<file path="config.mk">
export PLATFORM = ihp-sg13g2
export DESIGN_NAME = priority_decoder_3to8_hold
export DESIGN_NICKNAME = d
export VERILOG_FILES = /design/src/rtl/encdec_pkg.sv /design/src/rtl/sync_fifo2.sv /design/src/rtl/priority_decoder_3to8_hold.sv
export SDC_FILE = /design/constraint.sdc
export NUM_CORES = 1
export LEC_CHECK = 0
export BUFFER_PORTS_ARGS = -buffer_cell sg13g2_buf_2
export CAP_MARGIN = 20
export CORE_MARGIN = 20
export CORE_UTILIZATION = 52
export CTS_BUF_LIST = sg13g2_buf_4 sg13g2_buf_8
export CTS_CLUSTER_SIZE = 4
export DETAILED_ROUTE_END_ITERATION = 16
export PLACE_DENSITY = 0.78
export REMOVE_ABC_BUFFERS = 1
export SYNTH_ARGS = -nofsm -noshare
export SYNTH_HDL_FRONTEND = slang
export SYNTH_HIERARCHICAL = 1
export SYNTH_SLANG_ARGS = --single-unit
</file>
<file path="constraint.sdc">
create_clock -name clk -period 1.2 [get_ports clk]
set_input_delay 0.06 -clock clk [delete_from_list [all_inputs] [get_ports clk]]
set_output_delay 0.06 -clock clk [all_outputs]
set_load 0.03 [all_outputs]
</file>
<file path="src/rtl/encdec_pkg.sv">
// Shared definitions for the 8-to-3 priority encoder / 3-to-8 decoder pair.
//   ENC_CODE_W / ENC_N_OUT : default code width and one-hot width
//   dec_state_t            : decoder FSM state encoding
//   onehot()               : code -> one-hot pattern, all-zero when code_valid=0
package encdec_pkg;

    localparam int ENC_CODE_W = 3;
    localparam int ENC_N_OUT  = 1 << ENC_CODE_W;

    typedef enum logic {
        ST_IDLE  = 1'b0,
        ST_DRIVE = 1'b1
    } dec_state_t;

    function automatic logic [ENC_N_OUT-1:0] onehot(input logic [ENC_CODE_W-1:0] code,
                                                    input logic                  code_valid);
        logic [ENC_N_OUT-1:0] v;
        v = '0;
        if (code_valid) v[code] = 1'b1;
        return v;
    endfunction

endpackage

</file>
<file path="src/rtl/sync_fifo2.sv">
// Two-entry synchronous FIFO.
//   clk, rst_n : clock, synchronous active-low reset (empties the FIFO)
//   i_push     : write i_wr_data (ignored when full)
//   i_pop      : drop the head entry (ignored when empty)
//   o_rd_data  : head entry, valid whenever o_empty=0
//   o_count    : number of stored entries (0..2)
//   o_full     : o_count == 2
//   o_empty    : o_count == 0
module sync_fifo2 #(
    parameter int WIDTH = 4
) (
    input  logic             clk,
    input  logic             rst_n,
    input  logic             i_push,
    input  logic [WIDTH-1:0] i_wr_data,
    input  logic             i_pop,
    output logic [WIDTH-1:0] o_rd_data,
    output logic [1:0]       o_count,
    output logic             o_full,
    output logic             o_empty
);

    logic [WIDTH-1:0] r_mem [2];
    logic             r_wr_ptr;
    logic             r_rd_ptr;
    logic [1:0]       r_count;
    logic             w_push;
    logic             w_pop;

    assign o_full    = (r_count == 2'd2);
    assign o_empty   = (r_count == 2'd0);
    assign o_count   = r_count;
    assign o_rd_data = r_mem[r_rd_ptr];

    assign w_push = i_push && !o_full;
    assign w_pop  = i_pop && !o_empty;

    // Storage carries no reset; the pointers and count define what is valid.
    always_ff @(posedge clk) begin
        if (w_push) r_mem[r_wr_ptr] <= i_wr_data;
    end

    always_ff @(posedge clk) begin
        if (!rst_n) begin
            r_wr_ptr <= 1'b0;
            r_rd_ptr <= 1'b0;
            r_count  <= 2'd0;
        end else begin
            if (w_push) r_wr_ptr <= ~r_wr_ptr;
            if (w_pop)  r_rd_ptr <= ~r_rd_ptr;
            case ({w_push, w_pop})
                2'b10:   r_count <= r_count + 2'd1;
                2'b01:   r_count <= r_count - 2'd1;
                default: r_count <= r_count;
            endcase
        end
    end

endmodule

</file>
<file path="src/rtl/priority_decoder_3to8_hold.sv">
// Priority decoder with hold: accepts (code, code_valid) beats over a
// valid/ready handshake, buffers up to two of them, and drives each decoded
// one-hot pattern for HOLD consecutive cycles, back-to-back with no bubble.
//   clk, rst_n  : clock, synchronous active-low reset
//   code        : encoded index
//   code_valid  : 0 decodes to an all-zero pattern
//   s_valid     : upstream beat present
//   s_ready     : beat accepted on an edge where s_valid && s_ready
//   y           : decoded pattern (registered)
//   y_valid     : y carries a decoded beat (registered)
//   busy        : a beat is being driven or is buffered
//   dbg_state   : current FSM state
// Handshake: a beat transfers on every rising edge where s_valid && s_ready;
// s_ready depends only on reset and buffer occupancy, never on s_valid, and
// upstream must hold code/code_valid stable while s_valid=1 and s_ready=0.
module priority_decoder_3to8_hold
    import encdec_pkg::*;
#(
    parameter int CODE_W = ENC_CODE_W,
    parameter int N_OUT  = ENC_N_OUT,
    parameter int HOLD   = 4
) (
    input  logic              clk,
    input  logic              rst_n,
    input  logic [CODE_W-1:0] code,
    input  logic              code_valid,
    input  logic              s_valid,
    output logic              s_ready,
    output logic [N_OUT-1:0]  y,
    output logic              y_valid,
    output logic              busy,
    output dec_state_t        dbg_state
);

    localparam int                CNT_W    = (HOLD > 1) ? $clog2(HOLD) : 1;
    localparam logic [CNT_W-1:0]  CNT_LOAD = CNT_W'(HOLD - 1);

    if (N_OUT != (1 << CODE_W)) begin : g_bad_n_out
        $error("N_OUT must equal 2**CODE_W");
    end
    if (HOLD < 1) begin : g_bad_hold
        $error("HOLD must be at least 1");
    end

    dec_state_t        r_state;
    dec_state_t        w_state_nxt;
    logic [CNT_W-1:0]  r_cnt;
    logic [CNT_W-1:0]  w_cnt_nxt;
    logic [N_OUT-1:0]  r_y;
    logic [N_OUT-1:0]  w_y_nxt;
    logic              r_y_valid;
    logic              w_y_valid_nxt;
    logic              w_pop;
    logic              w_load;
    logic              w_push;
    logic [CODE_W:0]   w_head;
    logic [1:0]        w_count;
    logic              w_full;
    logic              w_empty;

    assign s_ready = rst_n && !w_full;
    assign w_push  = s_valid && s_ready;

    sync_fifo2 #(
        .WIDTH (CODE_W + 1)
    ) u_fifo (
        .clk       (clk),
        .rst_n     (rst_n),
        .i_push    (w_push),
        .i_wr_data ({code_valid, code}),
        .i_pop     (w_pop),
        .o_rd_data (w_head),
        .o_count   (w_count),
        .o_full    (w_full),
        .o_empty   (w_empty)
    );

    // State register.
    always_ff @(posedge clk) begin
        if (!rst_n) r_state <= ST_IDLE;
        else        r_state <= w_state_nxt;
    end

    // Next state. A pop always coincides with loading a new pattern; in DRIVE
    // it happens on the last hold cycle so consecutive beats abut.
    always_comb begin
        w_state_nxt = r_state;
        w_pop       = 1'b0;
        w_load      = 1'b0;
        case (r_state)
            ST_IDLE: begin
                if (!w_empty) begin
                    w_pop       = 1'b1;
                    w_load      = 1'b1;
                    w_state_nxt = ST_DRIVE;
                end
            end
            ST_DRIVE: begin
                if (r_cnt == '0) begin
                    if (!w_empty) begin
                        w_pop  = 1'b1;
                        w_load = 1'b1;
                    end else begin
                        w_state_nxt = ST_IDLE;
                    end
                end
            end
            default: w_state_nxt = ST_IDLE;
        endcase
    end

    // Next output/counter values; the counter is reloaded before it can wrap.
    always_comb begin
        w_y_nxt       = r_y;
        w_y_valid_nxt = r_y_valid;
        w_cnt_nxt     = r_cnt;
        if (w_load) begin
            w_y_nxt       = onehot(w_head[CODE_W-1:0], w_head[CODE_W]);
            w_y_valid_nxt = 1'b1;
            w_cnt_nxt     = CNT_LOAD;
        end else if (r_state == ST_DRIVE) begin
            if (r_cnt != '0) begin
                w_cnt_nxt = r_cnt - 1'b1;
            end else begin
                w_y_nxt       = '0;
                w_y_valid_nxt = 1'b0;
            end
        end
    end

    always_ff @(posedge clk) begin
        if (!rst_n) begin
            r_cnt     <= '0;
            r_y       <= '0;
            r_y_valid <= 1'b0;
        end else begin
            r_cnt     <= w_cnt_nxt;
            r_y       <= w_y_nxt;
            r_y_valid <= w_y_valid_nxt;
        end
    end

    assign y         = r_y;
    assign y_valid   = r_y_valid;
    assign busy      = (r_state == ST_DRIVE) || (w_count != 2'd0);
    assign dbg_state = r_state;

endmodule

</file>
==> After elaboration in Yosys (flattened, before gate mapping) <==
Memories as Yosys holds them, arrays and structs flattened. A register that Yosys moved wholly into a read port is not among the register bits.
Index checks and enable logic that the tools add are counted.
{ "classes": {"n_reduce_logical": 17, "bitwise": 3, "n_addsub": 3, "order_cmp": 2, "eq_ne": 4, "n_mux": 22} }
{ "op_table": {"columns": ["operator", "n"], "rows": [
  ["$mux 8", 4],
  ["$mux 1", 11],
  ["$reduce_bool 2->1", 5],
  ["$mux 2", 3],
  ["$logic_and 1x1->1", 5],
  ["$eq 2x2->1 const B", 2],
  ["$logic_not 2->1", 2],
  ["$lt 3x4->1 const B", 1],
  ["$pmux 1 s2", 2],
  ["$pmux 2 s2", 1],
  ["$reduce_and 2->1", 2],
  ["$sub 2x1->2 const B", 2],
  ["$demux 1 s3", 1],
  ["$ge 3x1->1 const B", 1],
  ["$not 1->1", 3],
  ["$add 2x1->2 const B", 1],
  ["$eq 2x1->1 const B", 1],
  ["$logic_not 1->1", 2],
  ["$ne 2x1->1 const B", 1],
  ["$logic_or 1x1->1", 1]
]} }
{ "word_totals": {"wordCells": 59, "regBits": 16, "in_bits": 7, "mem_count": 1, "ram_bits": 8} }
{ "memory_table": {"columns": ["memory", "depth", "width", "rd", "rd_ports_with_merged_regs", "write_ports", "line", "source"], "rows": [
  ["u_fifo.r_mem", 2, 4, 1, 1, 1, "sync_fifo2.sv:23", "logic [WIDTH-1:0] r_mem [2];"]
]} }

==> Longest topological paths before layout <==
Gate-level depths: netlist (run 1).
{ "depth": {"depth_word": 7, "mapped_depth": 7} }

==> Cells and area by module <==
The synthesis (run 1) kept the hierarchy.
{ "modules_own_cells": {"columns": ["mod", "area_per_inst_um2", "n_inst", "seq_area_each_um2", "cells_per_inst"], "rows": [
  ["sync_fifo2", 1110.4, 1, 636.9, 53],
  ["priority_decoder_3to8_hold", 1075.9, 1, 587.9, 67]
]} }

==> Worst setup path before layout (run 1) <==
No wires, ideal clock.
{ "synth_path": {"path_kind": "flip-flop to flip-flop", "startpoint": "register u_fifo.r_count[0] (netlist: u_fifo/o_count[0])", "endpoint": "memory u_fifo.r_mem[0][0]", "arrival_time_ps": 1231, "setup_ps": 122, "path_buffers": 0, "setup_slack_ps": -153, "t_required_ps": 1078, "stages_incl_launch_ff": 8, "cell_sequence": "dfrbpq_1 > nand2b_2 > inv_2 > nor2_1 > and2_1 > inv_1 > nor3_2 > mux2_1"} }
{ "synth_via": {"elab_chain_cells": 7} }
{ "synth_rtl": {"columns": ["element", "line", "source"], "rows": [
  ["from (decl)", "sync_fifo2.sv:26", "logic [1:0] r_count;"],
  ["from (signal assigned)", "sync_fifo2.sv:52", "2'b10: r_count <= r_count + 2'd1;"],
  ["from (signal assigned)", "sync_fifo2.sv:53", "2'b01: r_count <= r_count - 2'd1;"],
  ["from (signal assigned)", "sync_fifo2.sv:54", "default: r_count <= r_count;"],
  ["$eq 2x2->1", "sync_fifo2.sv:30", "assign o_full = (r_count == 2'd2);"],
  ["named net w_full", "priority_decoder_3to8_hold.sv:58", "logic w_full;"],
  ["$logic_not 1->1", "priority_decoder_3to8_hold.sv:61", "assign s_ready = rst_n && !w_full;"],
  ["$logic_and 1x1->1", "priority_decoder_3to8_hold.sv:61", null],
  ["named net s_ready", "priority_decoder_3to8_hold.sv:28", "output logic s_ready,"],
  ["$logic_and 1x1->1", "priority_decoder_3to8_hold.sv:62", "assign w_push = s_valid && s_ready;"],
  ["named net w_push", "priority_decoder_3to8_hold.sv:55", "logic w_push;"],
  ["$logic_and 1x1->1", "sync_fifo2.sv:35", "assign w_push = i_push && !o_full;"],
  ["$mux 1", "sync_fifo2.sv:40", "if (w_push) r_mem[r_wr_ptr] <= i_wr_data;"],
  ["$mux 1 (not written as such)", "sync_fifo2.sv:40", null],
  ["to (decl)", "sync_fifo2.sv:23", null]
]} }
The timed path passes the listed nets, and every way through them passes these cells.

==> Worst setup path in the final report (run 1) <==
{ "layout_path": {"startpoint": "register u_fifo.r_count[0] (netlist: u_fifo/o_count[0])", "endpoint": "memory u_fifo.r_mem[0][2]"} }
{ "layout_via": {"elab_chain_cells": 7} }
{ "layout_rtl": {"columns": ["element", "line"], "rows": [
  ["$eq 2x2->1", "sync_fifo2.sv:30"],
  ["named net w_full", "priority_decoder_3to8_hold.sv:58"],
  ["$logic_not 1->1", "priority_decoder_3to8_hold.sv:61"],
  ["$logic_and 1x1->1", "priority_decoder_3to8_hold.sv:61"],
  ["$logic_and 1x1->1", "priority_decoder_3to8_hold.sv:62"],
  ["named net w_push", "priority_decoder_3to8_hold.sv:55"],
  ["$logic_and 1x1->1", "sync_fifo2.sv:35"],
  ["$mux 1", "sync_fifo2.sv:40"],
  ["$mux 1 (not written as such)", "sync_fifo2.sv:40"]
]} }
The timed path passes the listed nets, and every way through them passes these cells.

==> flow_summary_export.csv, run 1 <==
group,metric,value,unit
clock_tree,cts_inserted_buffers,5,
power,power.leakage,89.01,nW
critical_path,critPathRequiredTime,1.29,ns
floorplan,num_rows,16,
critical_path,slowest_stage,"mux2_1",
critical_path,slowest_delay,0.20,ns
yosys,synth.avg_cell_area,18.22,µm²
floorplan,die_w,104.8,µm
critical_path,arrival,1.20,ns
routing,initialDrtViolationCount,23,
power,power.density,718.6,nW/µm²
layout,final_nets,180,
place,place_congestion,0.4741,
global_route,grt_usage,4.654,%
place,dp_cells,165,
timing,hold_viol,0,
global_route,antenna_found_initial,0,
floorplan,coreArea,3890,µm²
routing,detail-route-antenna-nets,0,
routing,wl_per_cell,18.96,µm
yosys,synthCells,120,
place,dpl.hpwl,2562,µm
floorplan,die_h,104.8,µm
floorplan,taps,0,
yosys,syn_area,2186,µm²
power,ir_worst_vdd,5.515,mV
yosys,synth_xor_area_share,0.6639,%
yosys,synth_compound_area_share,10.37,%
worst_hold_path,hp-class,"in2reg",
timing,max_freq,0.8939,GHz
routing,dr.pass1.iters,4,
global_route,grt_max_degree,9,
clock_tree,cts.sinks,25,
layout,final_cell_area,2642,µm²
critical_path,cp_max_fo,7,
critical_path,endpoint_kind,"flop",
layout,utilization,67.91,%
timing,period_share,93.23,%
job,drv_cap,0,
global_route,grt_pass1_wl,5493,µm
layout,ff_latch_area,1225,µm²
clock_tree,cts_buffer_depth,2,
clock_tree,htreeDepth,2,
clock_tree,root_buffer,"buf_4",
place,io_buffers,18,
timing,setup_violations,0,
routing,drc,0,
layout,antenna_cells,0,
layout,area_delta_synth_final,20.83,%
floorplan,ios,19,
timing,fin_crit,1.119,ns
routing,routed-via-count,936,
critical_path,cp_cell_sequence,"nand2b_2 > inv_2 > nor2_1 > and2_2 > inv_1 > nor3_2 > mux2_1",
layout,final_cells,174,
global_route,grt.overflow.total,0,
yosys,synth_comb_area_leader,"simple AND/OR/NAND/NOR gates",
layout,fillCellCount,200,
global_route,grt_pass1_vias,952,
routing,drt_wl_total,3299,µm
yosys,synth.ff_latch_count,25,
outcome,status,"completed",
yosys,synth.area.mux_share,9.959,%
timing,setup_tns,0,ns
clock_tree,clk_pin_slew,0.05,ns
yosys,yosysSeqAreaShare,56.02,%
timing,worst_slew_pin_slew,0.1857,ns
clock_tree,cts_tree,"done",
critical_path,critPathKind,"reg2reg",
timing,finClkSkew,0.006762,ns
layout,drive_gt1_share,16.67,%
yosys,yosys_warnings,4,
timing,rsz0062_at_grt,"no",
routing,vias_per_cell,5.379,
place,dpl_cell_area,2537,µm²
layout,multiInputGateArea,847.3,µm²
yosys,yosys.area_share.simple,17.68,%
yosys,ys_types,26,
timing,drv_slew,0,
timing,slew_headroom,92.60,%
critical_path,start_kind,"flop",
timing,drv_fanout,0,
floorplan,start_util,56.20,%
power,total_power,1.898,mW
critical_path,r2r_slack,0.08,ns
clock_tree,worstSkewPairLatency,0.20,ns
floorplan,die_area,10990,µm²
clock_tree,hold_buffers,0,
==> metrics by stage <==
stage | worst slack, ns | hold WS [ns]
6_report | 0.08127 | 0.05834
5_1_grt | 0.01051 | 0.05085
4_1_cts | 0.03439 | 0.05348
3_5_place_dp | 0.05306 | 0.2601
3_3_place_gp | 0.1154 | 0.2589
2_1_floorplan | -0.1529 | 0.1474
==> power by group <==
part / switching [mW] / internal (mW) / total [mW]
Clock: 0.184 / 0.162 / 0.346
Sequential: 0.0415 / 1.26 / 1.30
Combinational: 0.132 / 0.122 / 0.254
Total: 0.358 / 1.54 / 1.90
==> flip-flops by register name, indices dropped and copies added, names as in the netlist, named ones only <==
signal           flops
y_valid              1
u_fifo/r_wr_ptr      1
y                    8
u_fifo/r_rd_ptr      1
u_fifo/o_count       2
r_cnt                2
dbg_state            1
u_fifo/r_mem         8
==> final timing paths <==
check,end,depth (start not counted),startpoint
max,u_fifo/r_mem[0][2],7,u_fifo/o_count[0]
min,u_fifo/r_mem[0][3],2,code_valid
max reg2reg,u_fifo/r_mem[0][2],7,u_fifo/o_count[0]
min reg2reg,y_valid,2,y_valid
==> layout make-up <==
class / count / share of cell area [%]
flip-flops and latches: 25 / 46.36
multi-input cells: 77 / 32.07
repair buffers: 25 / 8.379
tie cells: 25 / 6.868
inverters: 14 / 2.953
clock buffers: 5 / 2.747
clock inverters: 3 / 0.6181
==> what timing repair did <==
item,4_1_cts,5_1_grt
endpoints found under the setup margin,0,8
setup buffers,0,1
gates resized for setup,0,1
==> Yosys cell counts <==
cell	count	area, µm²
nand3b_1	1	12.70
nand2b_2	1	14.52
nand2b_1	2	18.14
a221oi_1	1	14.52
nor2b_1	4	36.29
tiehi	2	14.52
or3_1	1	12.70
xor2_1	1	14.52
o21ai_1	15	136.1
dfrbpq_1	25	1225
a21o_1	1	12.70
inv_1	13	70.76
buf_4	1	14.52
mux2_1	12	217.7
and2_1	6	54.43
nor2_1	10	72.58
nand3_1	1	9.072
nor3_1	1	9.072
nor2b_2	1	12.70
nand2_1	1	7.258
and3_1	1	12.70
nor3_2	1	16.33
nand4_1	9	97.98
buf_2	1	9.072
inv_2	1	7.258
a21oi_1	7	63.50
==> kinds of logic after synthesis <==
| kind of cell | Yosys count |
|---|---|
| AOI/OAI and AO/OA | 24 |
| xor gates and xnor gates | 1 |
| buffers and inverters | 16 |
| DFF | 25 |
| muxes | 12 |
| other | 2 |
| and+or+nand+nor | 40 |
==> metal layers <==
metal / GRT usage [%] / vias up / wire length (µm)
Metal3: 7.002 / 8 / 1390
Metal4: 0 / 0 / 16
Metal5: 0 / - / 0
Metal1: - / 517 / -
Metal2: 12.34 / 411 / 1892
==> cell usage in the layout (no fill, tap or decap), types with 2 or more instances in the layout <==
master    instances
tiehi            25
nand2b_1          2
o21ai_1          15
buf_1             6
nand4_1           9
a21oi_1           7
buf_4             6
buf_2            18
mux2_1           12
nor2b_1           4
and2_1            5
nor2_1           10
dfrbpq_1         25
inv_1            16
==> worst max-delay path: cells and delay by family, from the launching register on <==
kind | cells | cell delay (ns)
and+or+nand+nor | 4 | 0.50
muxes | 1 | 0.20
DFF | 1 | 0.19
buffers and inverters | 2 | 0.11
Power figures use the tool's default switching activity.
==> run 2: changes to the inputs <==
--- a/config.mk
+++ b/config.mk
@@ -14,6 +14,7 @@
 export DETAILED_ROUTE_END_ITERATION = 16
 export PLACE_DENSITY = 0.78
 export REMOVE_ABC_BUFFERS = 1
+export SETUP_SLACK_MARGIN = 0.15
 export SYNTH_ARGS = -nofsm -noshare
 export SYNTH_HDL_FRONTEND = slang
 export SYNTH_HIERARCHICAL = 1
==> run 2 against run 1 <==
Final area is 4.3% higher. Clock power about the same. Sequential power hardly changed. Total power is 0.91% higher. Clock skew grew 0.00051 ns. Wire length grew 11%. Core utilization is 2.9 points higher. Via count up 8.8%. Final cell count grew 6.9%. Critical path depth up 1. Largest cell class unchanged. Highest routed layer unchanged.
==> flow_summary_export.csv, run 2 (same netlist as run 1, synthesis figures left out) <==
group,metric,value,unit
routing,wl_per_cell,19.65,µm
timing,worst_slew_pin_slew,0.1893,ns
floorplan,num_rows,16,
power,comb_power_share,14.1,%
clock_tree,clk_pin_slew,0.05,ns
floorplan,die_area,10990,µm²
global_route,grt_pass1_wl,5796,µm
global_route,grt_usage,4.943,%
timing,drv_fanout,0,
outcome,status,"completed",
floorplan,start_util,56.20,%
critical_path,critPathKind,"reg2reg",
power,sw_frac_of_total,19.11,%
layout,area_delta_synth_final,25.98,%
worst_hold_path,hp-class,"in2reg",
timing,rsz0062_at_grt,"yes",
floorplan,die_h,104.8,µm
floorplan,die_w,104.8,µm
power,p_int,1.549,mW
job,drv_cap,0,
routing,dr.pass1.iters,4,
critical_path,critPathRequiredTime,1.28,ns
routing,detail-route-antenna-nets,0,
clock_tree,hold_buffers,0,
timing,worst_slack,0.1141,ns
clock_tree,worstSkewPairLatency,0.20,ns
clock_tree,htreeDepth,2,
floorplan,coreArea,3890,µm²
clock_tree,cts.sinks,25,
power,power.leakage,85.59,nW
timing,drv_slew,0,
routing,metal2_length,2085,µm
layout,utilization,70.80,%
layout,final_nets,192,
timing,setup_violations,0,
power,ir_worst_vdd,5.817,mV
global_route,grt_pass1_vias,970,
critical_path,cp_max_fo,4,
power,switching_power,0.3660,mW
routing,initialDrtViolationCount,42,
place,place_congestion,0.4741,
clock_tree,cts_inserted_buffers,5,
timing,max_freq,0.9209,GHz
global_route,grt_max_degree,9,
clock_tree,cts_tree,"done",
critical_path,endpoint_kind,"flop",
layout,antenna_cells,0,
timing,hold_viol,0,
global_route,antenna_found_initial,0,
layout,most-common-layout-cells,"dfrbpq_1 (25), tiehi (25), buf_2 (20)",
power,pwr-share-clk,18.1,%
floorplan,ios,19,
floorplan,taps,0,
layout,drive_gt1_share,19.35,%
critical_path,start_kind,"flop",
timing,setup_tns,0,ns
place,dpl.hpwl,2562,µm
timing,fin_crit,1.086,ns
clock_tree,root_buffer,"buf_4",
routing,drt_wl_total,3655,µm
global_route,grt.overflow.total,0,
clock_tree,cts_buffer_depth,2,
place,io_buffers,18,
routing,drc,0,
critical_path,arrival,1.17,ns
timing,slew_headroom,92.45,%
power,power.density,695.5,nW/µm²
timing,hold_ws,0.05816,ns
timing,finClkSkew,0.007269,ns
routing,route.metal3.wl,1431,µm
timing,period_share,90.49,%
routing,wl_metal4,138,µm
power,seqPwrFrac,67.8,%
routing,vias_per_cell,5.473,
place,post-place-ws,0.05306,ns
routing,routed-via-count,1018,
-- run 2: changes by cell type in the layout (fill, tap and decap cells not counted), moves of 2 or more --
cell and delta:
buf_2 +2, nor2_1 -2, nor2_2 +2, buf_1 +10
-- run 2: what timing repair did --
action / in CTS / in global routing
endpoints found under the setup margin: 11 / 18
pin swaps: 3 / 5
resized for setup: 3 / 6
setup buffers: 5 / 8
-- run 2: final timing paths --
kind	start	to	slack, ns	cells past startpoint
setup / recovery	u_fifo/o_count[0]	u_fifo/r_mem[1][3]	0.11	8
hold / removal	code[0]	u_fifo/r_mem[0][0]	0.06	2
setup reg to reg	u_fifo/o_count[0]	u_fifo/r_mem[1][3]	0.11	8
hold reg to reg	y_valid	y_valid	0.29	2
-- run 2: power groups by stage --
| stage | Sequential, mW | Combinational (mW) | Clock [mW] |
|---|---|---|---|
| floorplan | 1.32 | 0.176 | 0 |
| global placement | 1.31 | 0.242 | 0 |
| detailed placement | 1.32 | 0.251 | 0 |
| CTS | 1.30 | 0.258 | 0.355 |
| global route | 1.31 | 0.300 | 0.382 |
| finish | 1.30 | 0.270 | 0.347 |
-- run 2: critical path, cell delays in order, from the launching register on --
cell and delay [ns]:
dfrbpq_1 0.19, nand2b_2 0.11, inv_4 0.04, nor2_2 0.06, and2_2 0.13, buf_2 0.08, nand3_1 0.10, buf_4 0.12
mux2_1 0.14
-- run 2: final cells by class --
type / count / area, µm²
flip-flops and latches: 25 / 1225
clock buffers: 5 / 72.58
multi-input cells: 77 / 865.5
inverters: 14 / 81.65
clock inverters: 3 / 16.33
repair buffers: 37 / 312.1
fillers: 184 / 1136
tie cells: 25 / 181.4
-- run 2: per-stage QoR --
stage / power, mW / instance area [µm²] / instances
2_1_floorplan: 1.492 / 2330 / 141
3_3_place_gp: 1.554 / 2537 / 165
3_5_place_dp: 1.567 / 2537 / 165
4_1_cts: 1.913 / 2676 / 178
5_1_grt: 1.990 / 2754 / 186
6_report: 1.916 / 2754 / 186
-- run 2: metal layers --
| layer | GRT usage (%) | share of wire (%) |
|---|---|---|
| Metal2 | 13.60 | 57 |
| Metal3 | 7.069 | 39 |
| Metal4 | 0 | 3.8 |
| Metal5 | 0 | 0 |
